File: config.mk
export PLATFORM = asap7
export DESIGN_NAME = mem_arbiter_flat
export DESIGN_NICKNAME = d
export VERILOG_FILES = /design/src/rtl/mem_arbiter_if.sv /design/src/rtl/mem_arbiter.sv /design/src/flat_wrapper.sv
export SDC_FILE = /design/constraint.sdc
export NUM_CORES = 1
export LEC_CHECK = 0
export BUFFER_PORTS_ARGS = -buffer_cell BUFx3_ASAP7_75t_R
export CAP_MARGIN = 20
export CORE_AREA = 2 2 16 19.6
export CORNER = BC
export CTS_BUF_LIST = BUFx4_ASAP7_75t_R BUFx8_ASAP7_75t_R
export CTS_CLUSTER_DIAMETER = 5
export DETAILED_ROUTE_END_ITERATION = 16
export DIE_AREA = 0 0 18 21.6
export MAX_ROUTING_LAYER = M5
export PLACE_DENSITY = 0.67
export SLEW_MARGIN = 20
export SYNTH_ARGS = -nofsm -noshare
export SYNTH_HDL_FRONTEND = slang
export SYNTH_SLANG_ARGS = --single-unit
export TNS_END_PERCENT = 50
File: constraint.sdc
# times in ps, capacitances in fF
create_clock -name clk -period 260 [get_ports clk]
set_input_delay 39 -clock clk [delete_from_list [all_inputs] [get_ports clk]]
set_output_delay 39 -clock clk [all_outputs]
set_load 2 [all_outputs]
File: src/rtl/mem_arbiter_if.sv
// Signal bundle for mem_arbiter: fetch port, load/store port and the shared memory bus.
// master is the arbiter side; slave is the requesters plus the memory.
interface mem_arbiter_if #(
    parameter int unsigned XLEN = 32
);
    logic            if_req_valid;
    logic            if_req_ready;
    logic [31:0]     if_req_adr;
    logic            if_rsp_valid;
    logic [XLEN-1:0] if_rsp_data;
    logic            if_rsp_error;
    logic            lsu_req_valid;
    logic            lsu_req_ready;
    logic            lsu_req_we;
    logic [31:0]     lsu_req_adr;
    logic [XLEN-1:0] lsu_req_data;
    logic [3:0]      lsu_req_strobe;
    logic            lsu_rsp_valid;
    logic [XLEN-1:0] lsu_rsp_data;
    logic            lsu_rsp_error;
    logic            mem_r_v;
    logic            mem_w_v;
    logic [31:0]     mem_adr;
    logic [XLEN-1:0] mem_data;
    logic [3:0]      mem_strobe;
    logic [XLEN-1:0] mem_resp;
    logic            mem_resp_valid;
    logic            mem_resp_error;

    modport master (
        input  if_req_valid, if_req_adr,
        input  lsu_req_valid, lsu_req_we, lsu_req_adr, lsu_req_data, lsu_req_strobe,
        input  mem_resp, mem_resp_valid, mem_resp_error,
        output if_req_ready, if_rsp_valid, if_rsp_data, if_rsp_error,
        output lsu_req_ready, lsu_rsp_valid, lsu_rsp_data, lsu_rsp_error,
        output mem_r_v, mem_w_v, mem_adr, mem_data, mem_strobe
    );

    modport slave (
        output if_req_valid, if_req_adr,
        output lsu_req_valid, lsu_req_we, lsu_req_adr, lsu_req_data, lsu_req_strobe,
        output mem_resp, mem_resp_valid, mem_resp_error,
        input  if_req_ready, if_rsp_valid, if_rsp_data, if_rsp_error,
        input  lsu_req_ready, lsu_rsp_valid, lsu_rsp_data, lsu_rsp_error,
        input  mem_r_v, mem_w_v, mem_adr, mem_data, mem_strobe
    );
endinterface

File: src/rtl/mem_arbiter.sv
// Two-port arbiter in front of the unified memory: LSU has priority, IF is forced after
// STARVE_MAX consecutive LSU grants; one transaction in flight, with a response timeout.
module mem_arbiter #(
    parameter int unsigned XLEN       = 32,
    parameter int unsigned STARVE_MAX = 4,
    parameter int unsigned TIMEOUT    = 16
) (
    input logic           clk,
    input logic           rst_n,
    mem_arbiter_if.master bus
);
    localparam logic [3:0] StarveMax   = 4'(STARVE_MAX);
    localparam logic [7:0] TimeoutLast = 8'(TIMEOUT - 1);

    typedef enum logic [1:0] {StIdle, StIssue, StWait, StResp} state_e;

    state_e          state_q, state_d;
    logic            owner_lsu_q, owner_lsu_d;
    logic            we_q, we_d;
    logic [31:0]     adr_q, adr_d;
    logic [XLEN-1:0] data_q, data_d;
    logic [3:0]      strobe_q, strobe_d;
    logic [3:0]      starve_q, starve_d;
    logic [7:0]      tcnt_q, tcnt_d;
    logic [XLEN-1:0] rsp_data_q, rsp_data_d;
    logic            rsp_err_q, rsp_err_d;
    logic            grant_lsu, grant_if;

    // Grants are gated by reset so no ready is visible while rst_n is low.
    assign grant_lsu = rst_n && (state_q == StIdle) && bus.lsu_req_valid &&
                       !(bus.if_req_valid && (starve_q == StarveMax));
    assign grant_if  = rst_n && (state_q == StIdle) && !grant_lsu && bus.if_req_valid;

    always_ff @(posedge clk) begin
        if (!rst_n) begin
            state_q     <= StIdle;
            owner_lsu_q <= 1'b0;
            we_q        <= 1'b0;
            adr_q       <= '0;
            data_q      <= '0;
            strobe_q    <= '0;
            starve_q    <= '0;
            tcnt_q      <= '0;
            rsp_data_q  <= '0;
            rsp_err_q   <= 1'b0;
        end else begin
            state_q     <= state_d;
            owner_lsu_q <= owner_lsu_d;
            we_q        <= we_d;
            adr_q       <= adr_d;
            data_q      <= data_d;
            strobe_q    <= strobe_d;
            starve_q    <= starve_d;
            tcnt_q      <= tcnt_d;
            rsp_data_q  <= rsp_data_d;
            rsp_err_q   <= rsp_err_d;
        end
    end

    always_comb begin
        state_d     = state_q;
        owner_lsu_d = owner_lsu_q;
        we_d        = we_q;
        adr_d       = adr_q;
        data_d      = data_q;
        strobe_d    = strobe_q;
        starve_d    = starve_q;
        tcnt_d      = tcnt_q;
        rsp_data_d  = rsp_data_q;
        rsp_err_d   = rsp_err_q;
        case (state_q)
            StIdle: begin
                if (grant_lsu) begin
                    owner_lsu_d = 1'b1;
                    we_d        = bus.lsu_req_we;
                    adr_d       = bus.lsu_req_adr;
                    data_d      = bus.lsu_req_data;
                    strobe_d    = bus.lsu_req_strobe;
                    if (!bus.if_req_valid) begin
                        starve_d = '0;
                    end else if (starve_q != StarveMax) begin
                        starve_d = starve_q + 4'd1;
                    end
                    state_d = StIssue;
                end else if (grant_if) begin
                    owner_lsu_d = 1'b0;
                    we_d        = 1'b0;
                    adr_d       = bus.if_req_adr;
                    data_d      = '0;
                    strobe_d    = 4'hF;
                    starve_d    = '0;
                    state_d     = StIssue;
                end
            end
            StIssue: begin
                tcnt_d = '0;
                if (we_q) begin
                    rsp_data_d = '0;
                    rsp_err_d  = bus.mem_resp_error;
                    state_d    = StResp;
                end else if (bus.mem_resp_valid) begin
                    rsp_data_d = bus.mem_resp;
                    rsp_err_d  = bus.mem_resp_error;
                    state_d    = StResp;
                end else begin
                    state_d = StWait;
                end
            end
            StWait: begin
                if (bus.mem_resp_valid) begin
                    rsp_data_d = bus.mem_resp;
                    rsp_err_d  = bus.mem_resp_error;
                    state_d    = StResp;
                end else if (tcnt_q == TimeoutLast) begin
                    rsp_data_d = '0;
                    rsp_err_d  = 1'b1;
                    state_d    = StResp;
                end else begin
                    tcnt_d = tcnt_q + 8'd1;
                end
            end
            StResp:  state_d = StIdle;
            default: state_d = StIdle;
        endcase
    end

    always_comb begin
        bus.if_req_ready  = grant_if;
        bus.lsu_req_ready = grant_lsu;
        bus.if_rsp_valid  = 1'b0;
        bus.if_rsp_data   = '0;
        bus.if_rsp_error  = 1'b0;
        bus.lsu_rsp_valid = 1'b0;
        bus.lsu_rsp_data  = '0;
        bus.lsu_rsp_error = 1'b0;
        bus.mem_r_v       = 1'b0;
        bus.mem_w_v       = 1'b0;
        bus.mem_adr       = '0;
        bus.mem_data      = '0;
        bus.mem_strobe    = '0;
        case (state_q)
            StIssue, StWait: begin
                bus.mem_r_v    = (state_q == StIssue) && !we_q;
                bus.mem_w_v    = (state_q == StIssue) && we_q;
                bus.mem_adr    = adr_q;
                bus.mem_data   = data_q;
                bus.mem_strobe = strobe_q;
            end
            StResp: begin
                if (owner_lsu_q) begin
                    bus.lsu_rsp_valid = 1'b1;
                    bus.lsu_rsp_data  = rsp_data_q;
                    bus.lsu_rsp_error = rsp_err_q;
                end else begin
                    bus.if_rsp_valid = 1'b1;
                    bus.if_rsp_data  = rsp_data_q;
                    bus.if_rsp_error = rsp_err_q;
                end
            end
            default: ;
        endcase
    end
endmodule

File: src/flat_wrapper.sv
// flat-port wrapper written by rule: the top's interface ports become plain ports
module mem_arbiter_flat 
#(
    parameter int unsigned XLEN       = 32,
    parameter int unsigned STARVE_MAX = 4,
    parameter int unsigned TIMEOUT    = 16
)
  (clk, rst_n, bus_if_req_valid, bus_if_req_adr, bus_lsu_req_valid, bus_lsu_req_we, bus_lsu_req_adr, bus_lsu_req_data, bus_lsu_req_strobe, bus_mem_resp, bus_mem_resp_valid, bus_mem_resp_error, bus_if_req_ready, bus_if_rsp_valid, bus_if_rsp_data, bus_if_rsp_error, bus_lsu_req_ready, bus_lsu_rsp_valid, bus_lsu_rsp_data, bus_lsu_rsp_error, bus_mem_r_v, bus_mem_w_v, bus_mem_adr, bus_mem_data, bus_mem_strobe);
  mem_arbiter_if #(.XLEN(XLEN)) bus_i ();
  input logic clk;
  input logic rst_n;
  input wire logic [$bits(bus_i.if_req_valid)-1:0] bus_if_req_valid;
  input wire logic [$bits(bus_i.if_req_adr)-1:0] bus_if_req_adr;
  input wire logic [$bits(bus_i.lsu_req_valid)-1:0] bus_lsu_req_valid;
  input wire logic [$bits(bus_i.lsu_req_we)-1:0] bus_lsu_req_we;
  input wire logic [$bits(bus_i.lsu_req_adr)-1:0] bus_lsu_req_adr;
  input wire logic [$bits(bus_i.lsu_req_data)-1:0] bus_lsu_req_data;
  input wire logic [$bits(bus_i.lsu_req_strobe)-1:0] bus_lsu_req_strobe;
  input wire logic [$bits(bus_i.mem_resp)-1:0] bus_mem_resp;
  input wire logic [$bits(bus_i.mem_resp_valid)-1:0] bus_mem_resp_valid;
  input wire logic [$bits(bus_i.mem_resp_error)-1:0] bus_mem_resp_error;
  output wire logic [$bits(bus_i.if_req_ready)-1:0] bus_if_req_ready;
  output wire logic [$bits(bus_i.if_rsp_valid)-1:0] bus_if_rsp_valid;
  output wire logic [$bits(bus_i.if_rsp_data)-1:0] bus_if_rsp_data;
  output wire logic [$bits(bus_i.if_rsp_error)-1:0] bus_if_rsp_error;
  output wire logic [$bits(bus_i.lsu_req_ready)-1:0] bus_lsu_req_ready;
  output wire logic [$bits(bus_i.lsu_rsp_valid)-1:0] bus_lsu_rsp_valid;
  output wire logic [$bits(bus_i.lsu_rsp_data)-1:0] bus_lsu_rsp_data;
  output wire logic [$bits(bus_i.lsu_rsp_error)-1:0] bus_lsu_rsp_error;
  output wire logic [$bits(bus_i.mem_r_v)-1:0] bus_mem_r_v;
  output wire logic [$bits(bus_i.mem_w_v)-1:0] bus_mem_w_v;
  output wire logic [$bits(bus_i.mem_adr)-1:0] bus_mem_adr;
  output wire logic [$bits(bus_i.mem_data)-1:0] bus_mem_data;
  output wire logic [$bits(bus_i.mem_strobe)-1:0] bus_mem_strobe;
  assign bus_i.if_req_valid = bus_if_req_valid;
  assign bus_i.if_req_adr = bus_if_req_adr;
  assign bus_i.lsu_req_valid = bus_lsu_req_valid;
  assign bus_i.lsu_req_we = bus_lsu_req_we;
  assign bus_i.lsu_req_adr = bus_lsu_req_adr;
  assign bus_i.lsu_req_data = bus_lsu_req_data;
  assign bus_i.lsu_req_strobe = bus_lsu_req_strobe;
  assign bus_i.mem_resp = bus_mem_resp;
  assign bus_i.mem_resp_valid = bus_mem_resp_valid;
  assign bus_i.mem_resp_error = bus_mem_resp_error;
  assign bus_if_req_ready = bus_i.if_req_ready;
  assign bus_if_rsp_valid = bus_i.if_rsp_valid;
  assign bus_if_rsp_data = bus_i.if_rsp_data;
  assign bus_if_rsp_error = bus_i.if_rsp_error;
  assign bus_lsu_req_ready = bus_i.lsu_req_ready;
  assign bus_lsu_rsp_valid = bus_i.lsu_rsp_valid;
  assign bus_lsu_rsp_data = bus_i.lsu_rsp_data;
  assign bus_lsu_rsp_error = bus_i.lsu_rsp_error;
  assign bus_mem_r_v = bus_i.mem_r_v;
  assign bus_mem_w_v = bus_i.mem_w_v;
  assign bus_mem_adr = bus_i.mem_adr;
  assign bus_mem_data = bus_i.mem_data;
  assign bus_mem_strobe = bus_i.mem_strobe;
  mem_arbiter #(.XLEN(XLEN), .STARVE_MAX(STARVE_MAX), .TIMEOUT(TIMEOUT)) u_core (.clk(clk), .rst_n(rst_n), .bus(bus_i));
endmodule
After elaboration in Yosys (flattened, before gate mapping). Index checks and enable logic that the tools add are counted.

Memories: 0. Bits in read-only memories: 0. Output and inout port bits: 140. Register bits: 117. Logic and storage cells: 94. Bits of input ports: 139. RAM bits: 0. Bits in latches: 0.

Reductions and logical operators: 20. Divide/modulo/power cells: 0. Equality and inequality tests: 12. Bitwise operators: 0. Mux-type cells: 50. $lt $le $gt $ge: 0. $mul: 0. Add/sub/neg operators: 2. Shift-type cells: 0.

Operators by type and width (number): $mux 32 (14); $pmux 32 s2 (1); $mux 4 (7); $mux 1 (18); $mux 8 (2); $pmux 8 s2 (1); $mux 2 (5); $ne 3x2->1 const B (3); $reduce_and 3->1 (3); $add 8x1->8 const B (1); $eq 8x4->1 const B (1); $logic_and 1x1->1 (8); $pmux 2 s4 (1); $add 4x1->4 const B (1); $eq 2x2->1 const B (2); $eq 4x3->1 const B (1); $ne 2x2->1 const B (2); $ne 4x3->1 const B (1); $reduce_and 2->1 (2); $reduce_bool 2->1 (2); $logic_not 1->1 (3); $ne 3x3->1 const B (1); $eq 2x1->1 const B (1); $logic_not 2->1 (1); other kinds (2) (2).

Longest topological paths before layout. Gate-level depths: netlist of run 1.

Word-level depth: 10. Depth in mapped cells: 7. Gate-level depth less buffers: 5.

Least setup slack after synthesis of run 1. OpenSTA, ideal clock, no wires.

Path kind: reg2out. Start: register u_core.state_q[0]. End: output port bus_mem_data[14]. Setup slack: 62.0 ps. Cell stages (with the launch flop): 6. Data required time: 221.0 ps. Data arrival time: 159.0 ps. Path buffers: 3. Cell sequence: DFFHQNx1 BUFx6f XNOR2x2 BUFx2 BUFx2 NOR2x1.

Longest elaborated chain between the ends: 3. Elaborated cells on any way between the ends: 4. Those cells by class: eq/ne: 2; mux: 1; reduce/logical: 1.

RTL lines: start, declared (line mem_arbiter.sv:17) `state_e state_q, state_d;`; start signal, assigned (line mem_arbiter.sv:36) `state_q <= StIdle;`; start signal, assigned (line mem_arbiter.sv:47) `state_q <= state_d;`; $eq 2x2->1 / $eq 2x1->1 (equally long branches) (line mem_arbiter.sv:141) `case (state_q)`; $reduce_or 2->1 (*) (line mem_arbiter.sv:141); $mux 32 (*) (line mem_arbiter.sv:141); end, declared (line flat_wrapper.sv:33) `output wire logic [$bits(bus_i.mem_data)-1:0] bus_mem_data;`.

Mark *: on every way between the ends. The rest lies on a longest branch, timed or not.

Final worst setup path of run 1.
Start: register u_core.state_q[0]. End: output port bus_mem_data[2].

Same word-level chain as after synthesis.

==> reports/results.ini, run 1 <==
[run_status]
status=complete, no violations

[cts]
clock_path_buffers=2
numCtsBuffers=17
cts-root-buf=BUFx4
cts_tree=built
clk_latency_ps=58
cts.sinks=117
clkTransAtPathRegs_ps=12
htreeDepth=4

[drt]
vias=7808
wl_m2_mm=1.03
route.m4.wl_um=374
finalWirelength_mm=2.78
drt-wirelength-per-cell_um=2.31
viasPerCell=6.47
drt_first_iter_violations=180
wl_m3_mm=1.15
ant_nets=0
drtPass1Iterations=4
drc=0

[global_route]
grt-ovfl-total=0
grt_max_degree=75
grt_pass1_wl_mm=4.05
grt_pass1_vias=7306
grtUsageTotal=0.107

[worst_hold_path]
whs_path_depth=3
hp-class=input pin to flop

[sta]
slew_viol_final=0
skew_ps=5.32
max_freq_mhz=3890
worstMarginPinSlew_ps=135
timing.final.crit_share=0.988
finalHoldViolCount=0
period_minus_slack_ps=257
slew_headroom=0.578
hold_ws_ps=4.32
setup_viol=0
setup_slack_ps=3.18
rsz0062_at_grt=yes

[die]
core_area_um2=241
die_y_um=21.6
start_util=0.396
die_x_um=18
ios=279
die_area_um2=389
std_cell_rows=64

[cells_and_area]
syn2layout_area_growth_pct=37.9
nFillCells=1246
nets=1204
final-instance-count-excl-fill=1206
final_common_cell=BUFx3
fin_util=0.546
mostFrequentLayoutCells=BUFx3, NOR2x1, DFFHQNx1
antenna_cells=0
layout-drive-gt1-share=0.541

[setup_path]
path_buf_inv=3
cp.arrival_ps=218
slowest_stage=DFFHQNx2
cp_max_fo=16
worst-path-stages=5
crit_chain=XNOR2x2 -> BUFx6f -> BUFx16f -> NOR2x1 -> BUFx3
crit_required_ps=221
worst-r2r-cell-count=6
start_kind=flop
path_delay_family=buffers and inverters
max_stage_delay_ps=51
critPathKind=flop to output port
endpoint_kind=output port

[logic_synthesis]
synthesis.nets=898
ys_seq_area_frac=0.358
synth_warnings=1
synth_area_leader_cell=DFFHQNx1
ys_ff_latch=117
ys_top_cells_by_area=DFFHQNx1, NOR2x1, OA211x2
synthDistinctLibCells=30
synthArstFlopShare=0
synth_top_area_share=0.358
syn_inst=759
syn_area_per_cell_um2=0.126
ys_dominant_reg_cell=DFFHQNx1
syn-cell-area_um2=95.3

[placement]
io_buffers=278
place_ws_ps=45.1
place_inst=1115
gp_congestion=0.596
hpwlAfterDp_mm=2.02

[power]
max-vdd-ir-drop_v=0.00789
power_mw=3.25
p_leak_nw=87.3
power.density_nw_per_um2=24700

[job]
cap_violations=0

-- synthesized netlist by cell type, types with 3 or more instances --
cell type,number
NOR2x1,171
DFFHQNx1,117
INVx1,85
OA211x2,79
BUFx2,55
OR3x1,40
AND2x2,39
AO32x1,34
AO21x1,32
AO31x2,32
BUFx3,14
OA21x2,11
NAND2x1,9
AND3x1,8
AND4x1,6
AND5x1,4
OAI21x1,4
OA31x2,3
OR5x1,3
-- tightest hold or removal path, delay by kind of cell --
family,cells,cell delay (ps)
buffers and inverters,2,23
AOI/OAI and AO/OA,1,12
-- path summary, 6_finish.rpt --
kind,from,endpoint,slack (ps)
setup / recovery,u_core.state_q[0],bus_mem_data[2],3
hold / removal,bus_mem_resp[25],u_core.rsp_data_q[25],4
setup reg to reg,u_core.state_q[0],u_core.rsp_data_q[21],45
hold reg to reg,u_core.owner_lsu_q,u_core.owner_lsu_q,57
-- kinds of logic after synthesis --
kind of cell / Yosys count / synth area share
AND/OR/NAND/NOR: 288 / 0.272
XOR/XNOR: 1 / 0.00168
AO/OA/AOI/OAI: 197 / 0.272
buffers and inverters: 156 / 0.0967
flip-flops: 117 / 0.358
-- stage by stage --
stage	area [um^2]	TNS, ps
floorplan	95.3	0
global placement	120	0
detailed placement	120	0
CTS	128	0
global route	131	-72.9
finish	131	0
-- report_power, final --
part | internal, mW | switching [mW]
logic | 0.727 | 0.766
registers | 0.939 | 0.151
clock network | 0.382 | 0.283
total | 2.05 | 1.20
-- final cells by class --
class | count | area (um^2) | area share
inverters | 85 | 3.73 | 0.0284
flip-flops and latches | 117 | 34.2 | 0.260
clock inverters | 8 | 0.612 | 0.00466
multi-input cells | 486 | 53.0 | 0.403
repair buffers | 358 | 32.5 | 0.247
well taps | 128 | 3.73 | 0.0284
clock buffers | 24 | 3.76 | 0.0286
-- state kept, by name, summed over array words and instances (netlist names) --
name and count:
u_core.strobe_q 4, u_core.adr_q 32, u_core.starve_q 4, u_core.we_q 1, u_core.tcnt_q 8, u_core.rsp_data_q 32
u_core.owner_lsu_q 1, u_core.rsp_err_q 1, u_core.data_q 32, u_core.state_q 2
-- what timing repair did --
| action | CTS | global route |
|---|---|---|
| setup buffers | 4 | 11 |
| hold buffers | 36 | 4 |
| resized for setup | 6 | 37 |
| gates cloned | 0 | 4 |
| pin swaps | 0 | 6 |
| endpoints found under the setup margin | 112 | 124 |
| endpoints found under the hold margin | 36 | 4 |
-- per-layer routing --
metal	vias to the layer above	part of all wire	GRT usage
M7	-	0	-
M6	0	0	-
M5	0	0.082	0.0462
M4	138	0.13	0.0538
M3	481	0.41	0.139
M2	3980	0.37	0.172
M1	3209	-	-
(Power assumes the default switching activity.)
==> run 2, diff against run 1 <==
==> constraint.sdc (replaced) <==
# times in ps, capacitances in fF
create_clock -name clk -period 255 [get_ports clk]
set_input_delay 38.25 -clock clk [delete_from_list [all_inputs] [get_ports clk]]
set_output_delay 38.25 -clock clk [all_outputs]
set_load 2 [all_outputs]
==> run 2 against run 1 <==
Compared with the run above: die area unchanged; count of clock-buffer cells in the layout down 7; setup slack worse by 1.8 ps; final area up 0.77%; combinational power down 8%; non-clock buffer count up 18; first-iteration DRC count down 31%; utilization up 0.42 points; wire length down 0.22%; clock skew down 1.7 ps; critical path type unchanged.
==> reports/results.ini, run 2 (synthesized netlist as in run 1, its figures left out) <==
[global_route]
grtUsageTotal=0.108  ; was 0.107
grt-ovfl-total=0  ; unchanged
grt_pass1_vias=7390  ; was 7306
grt_pass1_wl_mm=4.08  ; was 4.05 mm
grt_max_degree=76  ; was 75

[sta]
setup_viol=0  ; unchanged
timing.final.crit_share=0.995
period_minus_slack_ps=254
rsz0062_at_grt=yes  ; unchanged
slew_viol_final=0  ; unchanged
skew_ps=3.64  ; was 5.32 ps
max_freq_mhz=3940
setup_tns_ps=0  ; unchanged
setup_slack_ps=1.38  ; was 3.18 ps
hold_ws_ps=3.83  ; was 4.32 ps
finalHoldViolCount=0  ; unchanged
slew_headroom=0.614  ; was 0.578
worstMarginPinSlew_ps=124  ; was 135 ps

[cells_and_area]
final-instance-count-excl-fill=1224  ; was 1206
reg_top3=u_core.adr_q (32), u_core.data_q (32), u_core.rsp_data_q (32)  ; unchanged
nets=1222  ; was 1204
mostFrequentLayoutCells=BUFx3, NOR2x1, DFFHQNx1  ; unchanged
nFillCells=1219  ; was 1246
antenna_cells=0  ; unchanged
syn2layout_area_growth_pct=39.0  ; was 37.9%
layout-drive-gt1-share=0.545  ; was 0.541
final_common_cell=BUFx3  ; unchanged

[die]
die_x_um=18  ; unchanged
start_util=0.396  ; unchanged
core_area_um2=241  ; unchanged
ios=279  ; unchanged
die_y_um=21.6  ; unchanged
std_cell_rows=64  ; unchanged
die_area_um2=389  ; unchanged

[setup_path]
crit_required_ps=217  ; was 221 ps
path_delay_family=buffers and inverters  ; unchanged
cp.arrival_ps=215  ; was 218 ps
critPathKind=flop to output port  ; unchanged
max_stage_delay_ps=45  ; was 51 ps
cp_max_fo=17  ; was 16
start_kind=flop  ; unchanged
slowest_stage=DFFHQNx1  ; was DFFHQNx2
endpoint_kind=output port  ; unchanged
r2r_slack_ps=48  ; was 45 ps
path_buf_inv=3  ; unchanged
crit_chain=BUFx6f -> OR3x1 -> BUFx12 -> NOR2x2 -> BUFx3  ; was XNOR2x2 -> BUFx6f -> BUFx16f -> NOR2x1 -> BUFx3

[run_status]
status=complete, no violations  ; unchanged

[cts]
clock_path_buffers=2  ; unchanged
numCtsBuffers=17  ; unchanged
clkTransAtPathRegs_ps=13  ; was 12 ps
clk_latency_ps=58  ; about the same
cts.sinks=117  ; unchanged
cts_tree=built  ; unchanged
htreeDepth=4  ; unchanged
cts-root-buf=BUFx4  ; unchanged

[drt]
viasPerCell=6.49  ; was 6.47
finalWirelength_mm=2.78  ; about the same
drt_first_iter_violations=125  ; was 180
drtPass1Iterations=4  ; unchanged
drc=0  ; unchanged
vias=7941  ; was 7808
ant_nets=0  ; unchanged
drt-wirelength-per-cell_um=2.27  ; was 2.31 um

[placement]
io_buffers=278  ; unchanged
hpwlAfterDp_mm=2.01  ; was 2.02 mm
gp_congestion=0.604  ; was 0.596
place_ws_ps=36.3  ; was 45.1 ps
place_inst=1115  ; unchanged

[power]
power.density_nw_per_um2=23900  ; was 24700 nW/um^2
max-vdd-ir-drop_v=0.00888  ; was 0.00789 V
p_leak_nw=86.7  ; was 87.3 nW

[worst_hold_path]
hp-class=input pin to flop  ; unchanged

[job]
cap_violations=0  ; unchanged

-- run 2: changes by cell type in the layout (fill, tap and decap cells not counted), sizes merged --
| cell | change |
|---|---|
| BUF | +11 |
| INV | +4 |
| CKINVDC | +3 |
-- run 2: worst paths after layout --
path                     startpoint                     to  cells after the start
setup reg to reg  u_core.state_q[1]  u_core.rsp_data_q[23]                      7
setup / recovery  u_core.state_q[1]    bus_if_rsp_data[18]                      5
hold / removal     bus_mem_resp[25]  u_core.rsp_data_q[25]                      3
hold reg to reg    u_core.tcnt_q[7]       u_core.tcnt_q[7]                      2
-- run 2: area by class of cell --
class	count	area (um^2)	share of cell area
inverter	85	3.78	0.0285
tap	128	3.73	0.0282
multi-input combinational	486	52.8	0.399
timing repair buffer	376	32.9	0.249
sequential	117	34.1	0.258
clock inverter	15	2.11	0.0160
clock buffer	17	2.90	0.0219
-- run 2: per-layer routing --
layer | vias up | track usage | wire [um]
M1 | 3245 | - | -
M2 | 4027 | 0.170 | 1000
M3 | 526 | 0.147 | 1180
M4 | 143 | 0.0551 | 399
M5 | 0 | 0.0407 | 198
M6 | 0 | - | 0
M7 | - | - | 0
-- run 2: stage by stage --
step | util | cell area [um^2] | total power, mW
3_5_place_dp | 0.499 | 120 | 2.40
6_report | 0.550 | 132 | 3.16
3_3_place_gp | 0.499 | 120 | 2.39
5_1_grt | 0.550 | 132 | 3.27
2_1_floorplan | - | 95.3 | 2.14
4_1_cts | 0.535 | 129 | 3.11
-- run 2: timing repair --
action / 4_1_cts / 5_1_grt
resized for setup: 6 / 26
pin swaps: 0 / 7
cloned: 0 / 2
setup buffers: 5 / 3
endpoints found under the hold margin: 36 / 25
hold buffers: 42 / 25
setup endpoints to repair: 138 / 132
-- run 2: power breakdown --
group	switching [mW]	internal (mW)
logic	0.740	0.628
clock network	0.349	0.338
registers	0.152	0.956
-- run 2: worst register-to-register path: stages, from the launching register on --
cell and delay (ps):
DFFHQNx1 45, BUFx6f 19, BUFx3 17, NOR2x1 9, OA31x2 25, BUFx3 32, OA211x2 34, AO31x2 18
==> run 3, diff against run 2 <==
==> constraint.sdc (replaced) <==
# times in ps, capacitances in fF
create_clock -name clk -period 255 [get_ports clk]
set_input_delay 12.75 -clock clk [delete_from_list [all_inputs] [get_ports clk]]
set_output_delay 12.75 -clock clk [all_outputs]
set_load 2 [all_outputs]
==> run 3 against run 2 <==
Compared with the run above: the flow now finishes with violations (slew limit, setup timing); first-iteration DRC count up 90%; clock power about the same; hold slack worse by 0.87 ps; combinational power up 4%; non-clock buffer count up 250; highest routed layer unchanged; final area up 13%; die area unchanged; via count up 16%; count of clock-buffer cells in the layout up 4; clock skew down 0.31 ps; wire length up 11%; largest cell class unchanged.
==> reports/results.ini, run 3 (synthesized netlist as in run 1, its figures left out) <==
[setup_path]
r2r_slack_ps=-7  ; was 48 ps
cp.arrival_ps=310  ; was 215 ps
endpoint_kind=output port  ; unchanged
cp_max_fo=69  ; was 17
slowest_stage=DFFHQNx2  ; was DFFHQNx1
r2r-start=u_core.state_q[1]  ; unchanged
worst-r2r-cell-count=4  ; was 7
start_kind=flop  ; unchanged
critPathKind=flop to output port  ; unchanged
worstReg2RegEnd=u_core.state_q[0]  ; was u_core.rsp_data_q[23]
crit_required_ps=242  ; was 217 ps
max_stage_delay_ps=53  ; was 45 ps
cp-startpoint=u_core.state_q[0]  ; was u_core.state_q[1]
crit_chain=XNOR2x2 -> BUFx10 -> NOR2x1 -> BUFx3  ; was BUFx6f -> OR3x1 -> BUFx12 -> NOR2x2 -> BUFx3

[sta]
max_freq_mhz=3100  ; was 3940 MHz
rsz0062_at_grt=yes  ; unchanged
slew_viol_final=4  ; was 0
setup_slack_ps=-68.0  ; was 1.38 ps
timing.final.crit_share=1.27  ; was 0.995
finalHoldViolCount=0  ; unchanged
slew_headroom=-0.00845  ; was 0.614
worstMarginPinSlew_ps=323  ; was 124 ps
period_minus_slack_ps=323  ; was 254 ps
setup_viol=56  ; was 0
hold_ws_ps=2.96  ; was 3.83 ps
skew_ps=3.33  ; was 3.64 ps

[worst_hold_path]
min_to=u_core.rsp_data_q[26]  ; was u_core.rsp_data_q[25]
hp-class=input pin to flop  ; unchanged
hold_path.startpoint=bus_mem_resp[26]  ; was bus_mem_resp[25]
whs_path_depth=5  ; was 3

[global_route]
grt-ovfl-total=0  ; unchanged
grt_pass1_vias=8444  ; was 7390
grt_max_degree=115  ; was 76
grtUsageTotal=0.115  ; was 0.108
grt_pass1_wl_mm=4.40  ; was 4.08 mm

[power]
p_leak_nw=97.0  ; was 86.7 nW
max-vdd-ir-drop_v=0.0157  ; was 0.00888 V
power.density_nw_per_um2=21400  ; was 23900 nW/um^2

[die]
die_area_um2=389  ; unchanged
core_area_um2=241  ; unchanged
die_x_um=18  ; unchanged
ios=279  ; unchanged
start_util=0.396  ; unchanged
die_y_um=21.6  ; unchanged
std_cell_rows=64  ; unchanged

[cells_and_area]
syn2layout_area_growth_pct=56.6  ; was 39.0%
nets=1472  ; was 1222
fin_util=0.620  ; was 0.550
nFillCells=1149  ; was 1219
layout-drive-gt1-share=0.624  ; was 0.545
reg_top3=u_core.adr_q (32), u_core.data_q (32), u_core.rsp_data_q (32)  ; unchanged
antenna_cells=0  ; unchanged
final-instance-count-excl-fill=1474  ; was 1224
mostFrequentLayoutCells=BUFx2, BUFx3, NOR2x1  ; was BUFx3, NOR2x1, DFFHQNx1
final_common_cell=BUFx2  ; was BUFx3

[drt]
drt-wirelength-per-cell_um=2.09  ; was 2.27 um
ant_nets=0  ; unchanged
viasPerCell=6.25  ; was 6.49
drt_first_iter_violations=237  ; was 125
finalWirelength_mm=3.08  ; was 2.78 mm
vias=9208  ; was 7941
drc=0  ; unchanged
drtPass1Iterations=4  ; unchanged

[cts]
cts-root-buf=BUFx4  ; unchanged
cts_tree=built  ; unchanged
htreeDepth=4  ; unchanged
clock_path_buffers=2  ; unchanged
cts.sinks=117  ; unchanged
clk_latency_ps=57  ; was 58 ps
numCtsBuffers=17  ; unchanged
clkTransAtPathRegs_ps=12  ; was 13 ps

[placement]
io_buffers=278  ; unchanged
hpwlAfterDp_mm=2.00  ; was 2.01 mm
place_inst=1112  ; was 1115
gp_congestion=0.598  ; was 0.604

[run_status]
violations=slew limit, setup timing
status=complete, but fails checks  ; was complete, no violations

[job]
cap_violations=0  ; unchanged

[run 3: changes by cell type in the layout (fill, tap and decap cells not counted), sizes merged]
cell     before  now
INV          97   96
CKINVDC       3    0
BUF         393  647
[run 3: worst max path at each step]
stage,end,slack (ps),cells after the start
global route,bus_mem_adr[12],-53,4
floorplan,u_core.rsp_data_q[0],64,7
global placement,u_core.rsp_err_q,27,5
detailed placement,u_core.rsp_err_q,25,5
CTS,bus_lsu_req_ready,0.1,6
finish,bus_mem_adr[12],-68,4
[run 3: area by class of cell]
cell class | instances | area, um^2 | share of cell area
multi-input combinational | 486 | 52.4 | 0.351
sequential | 117 | 34.2 | 0.229
clock buffer | 21 | 3.53 | 0.0236
inverter | 85 | 3.72 | 0.0249
timing repair buffer | 626 | 50.8 | 0.340
clock inverter | 11 | 0.919 | 0.00616
tap | 128 | 3.73 | 0.0250
[run 3: through the flow]
stage | TNS [ps] | power (mW) | worst slack [ps] | area, um^2
after floorplan | 0 | 2.14 | 64.0 | 95.3
after global placement | 0 | 2.38 | 26.9 | 120
after detailed placement | 0 | 2.38 | 24.7 | 120
after CTS | 0 | 3.23 | 0.115 | 142
after global routing | -2092 | 3.43 | -53.4 | 149
final | -2333 | 3.20 | -68.0 | 149
[run 3: per-layer routing]
metal / vias up / GRT usage / routed length [um]
M4: 128 / 0.0551 / 400
M3: 572 / 0.171 / 1420
M1: 3745 / - / -
M2: 4763 / 0.172 / 1060
M7: - / - / 0
M6: 0 / - / 0
M5: 0 / 0.0378 / 188
[run 3: where the power goes]
part / leakage [nW] / switching (mW) / internal, mW
registers: 19.2 / 0.144 / 0.939
clock network: 3.71 / 0.309 / 0.380
logic: 74.1 / 0.728 / 0.700
[run 3: repair_timing]
action,4_1_cts,5_1_grt
gates resized for setup,6,12
hold buffers,231,95
endpoints found under the hold margin,107,58
setup buffers,2,2
endpoints found under the setup margin,71,85
cloned,0,0
[run 3: critical path, delay by kind of cell (launching register included)]
kind,cells,cell delay [ps]
flip-flops,1,53
XOR/XNOR,1,27
AND/OR/NAND/NOR,1,26
buffers and inverters,2,44
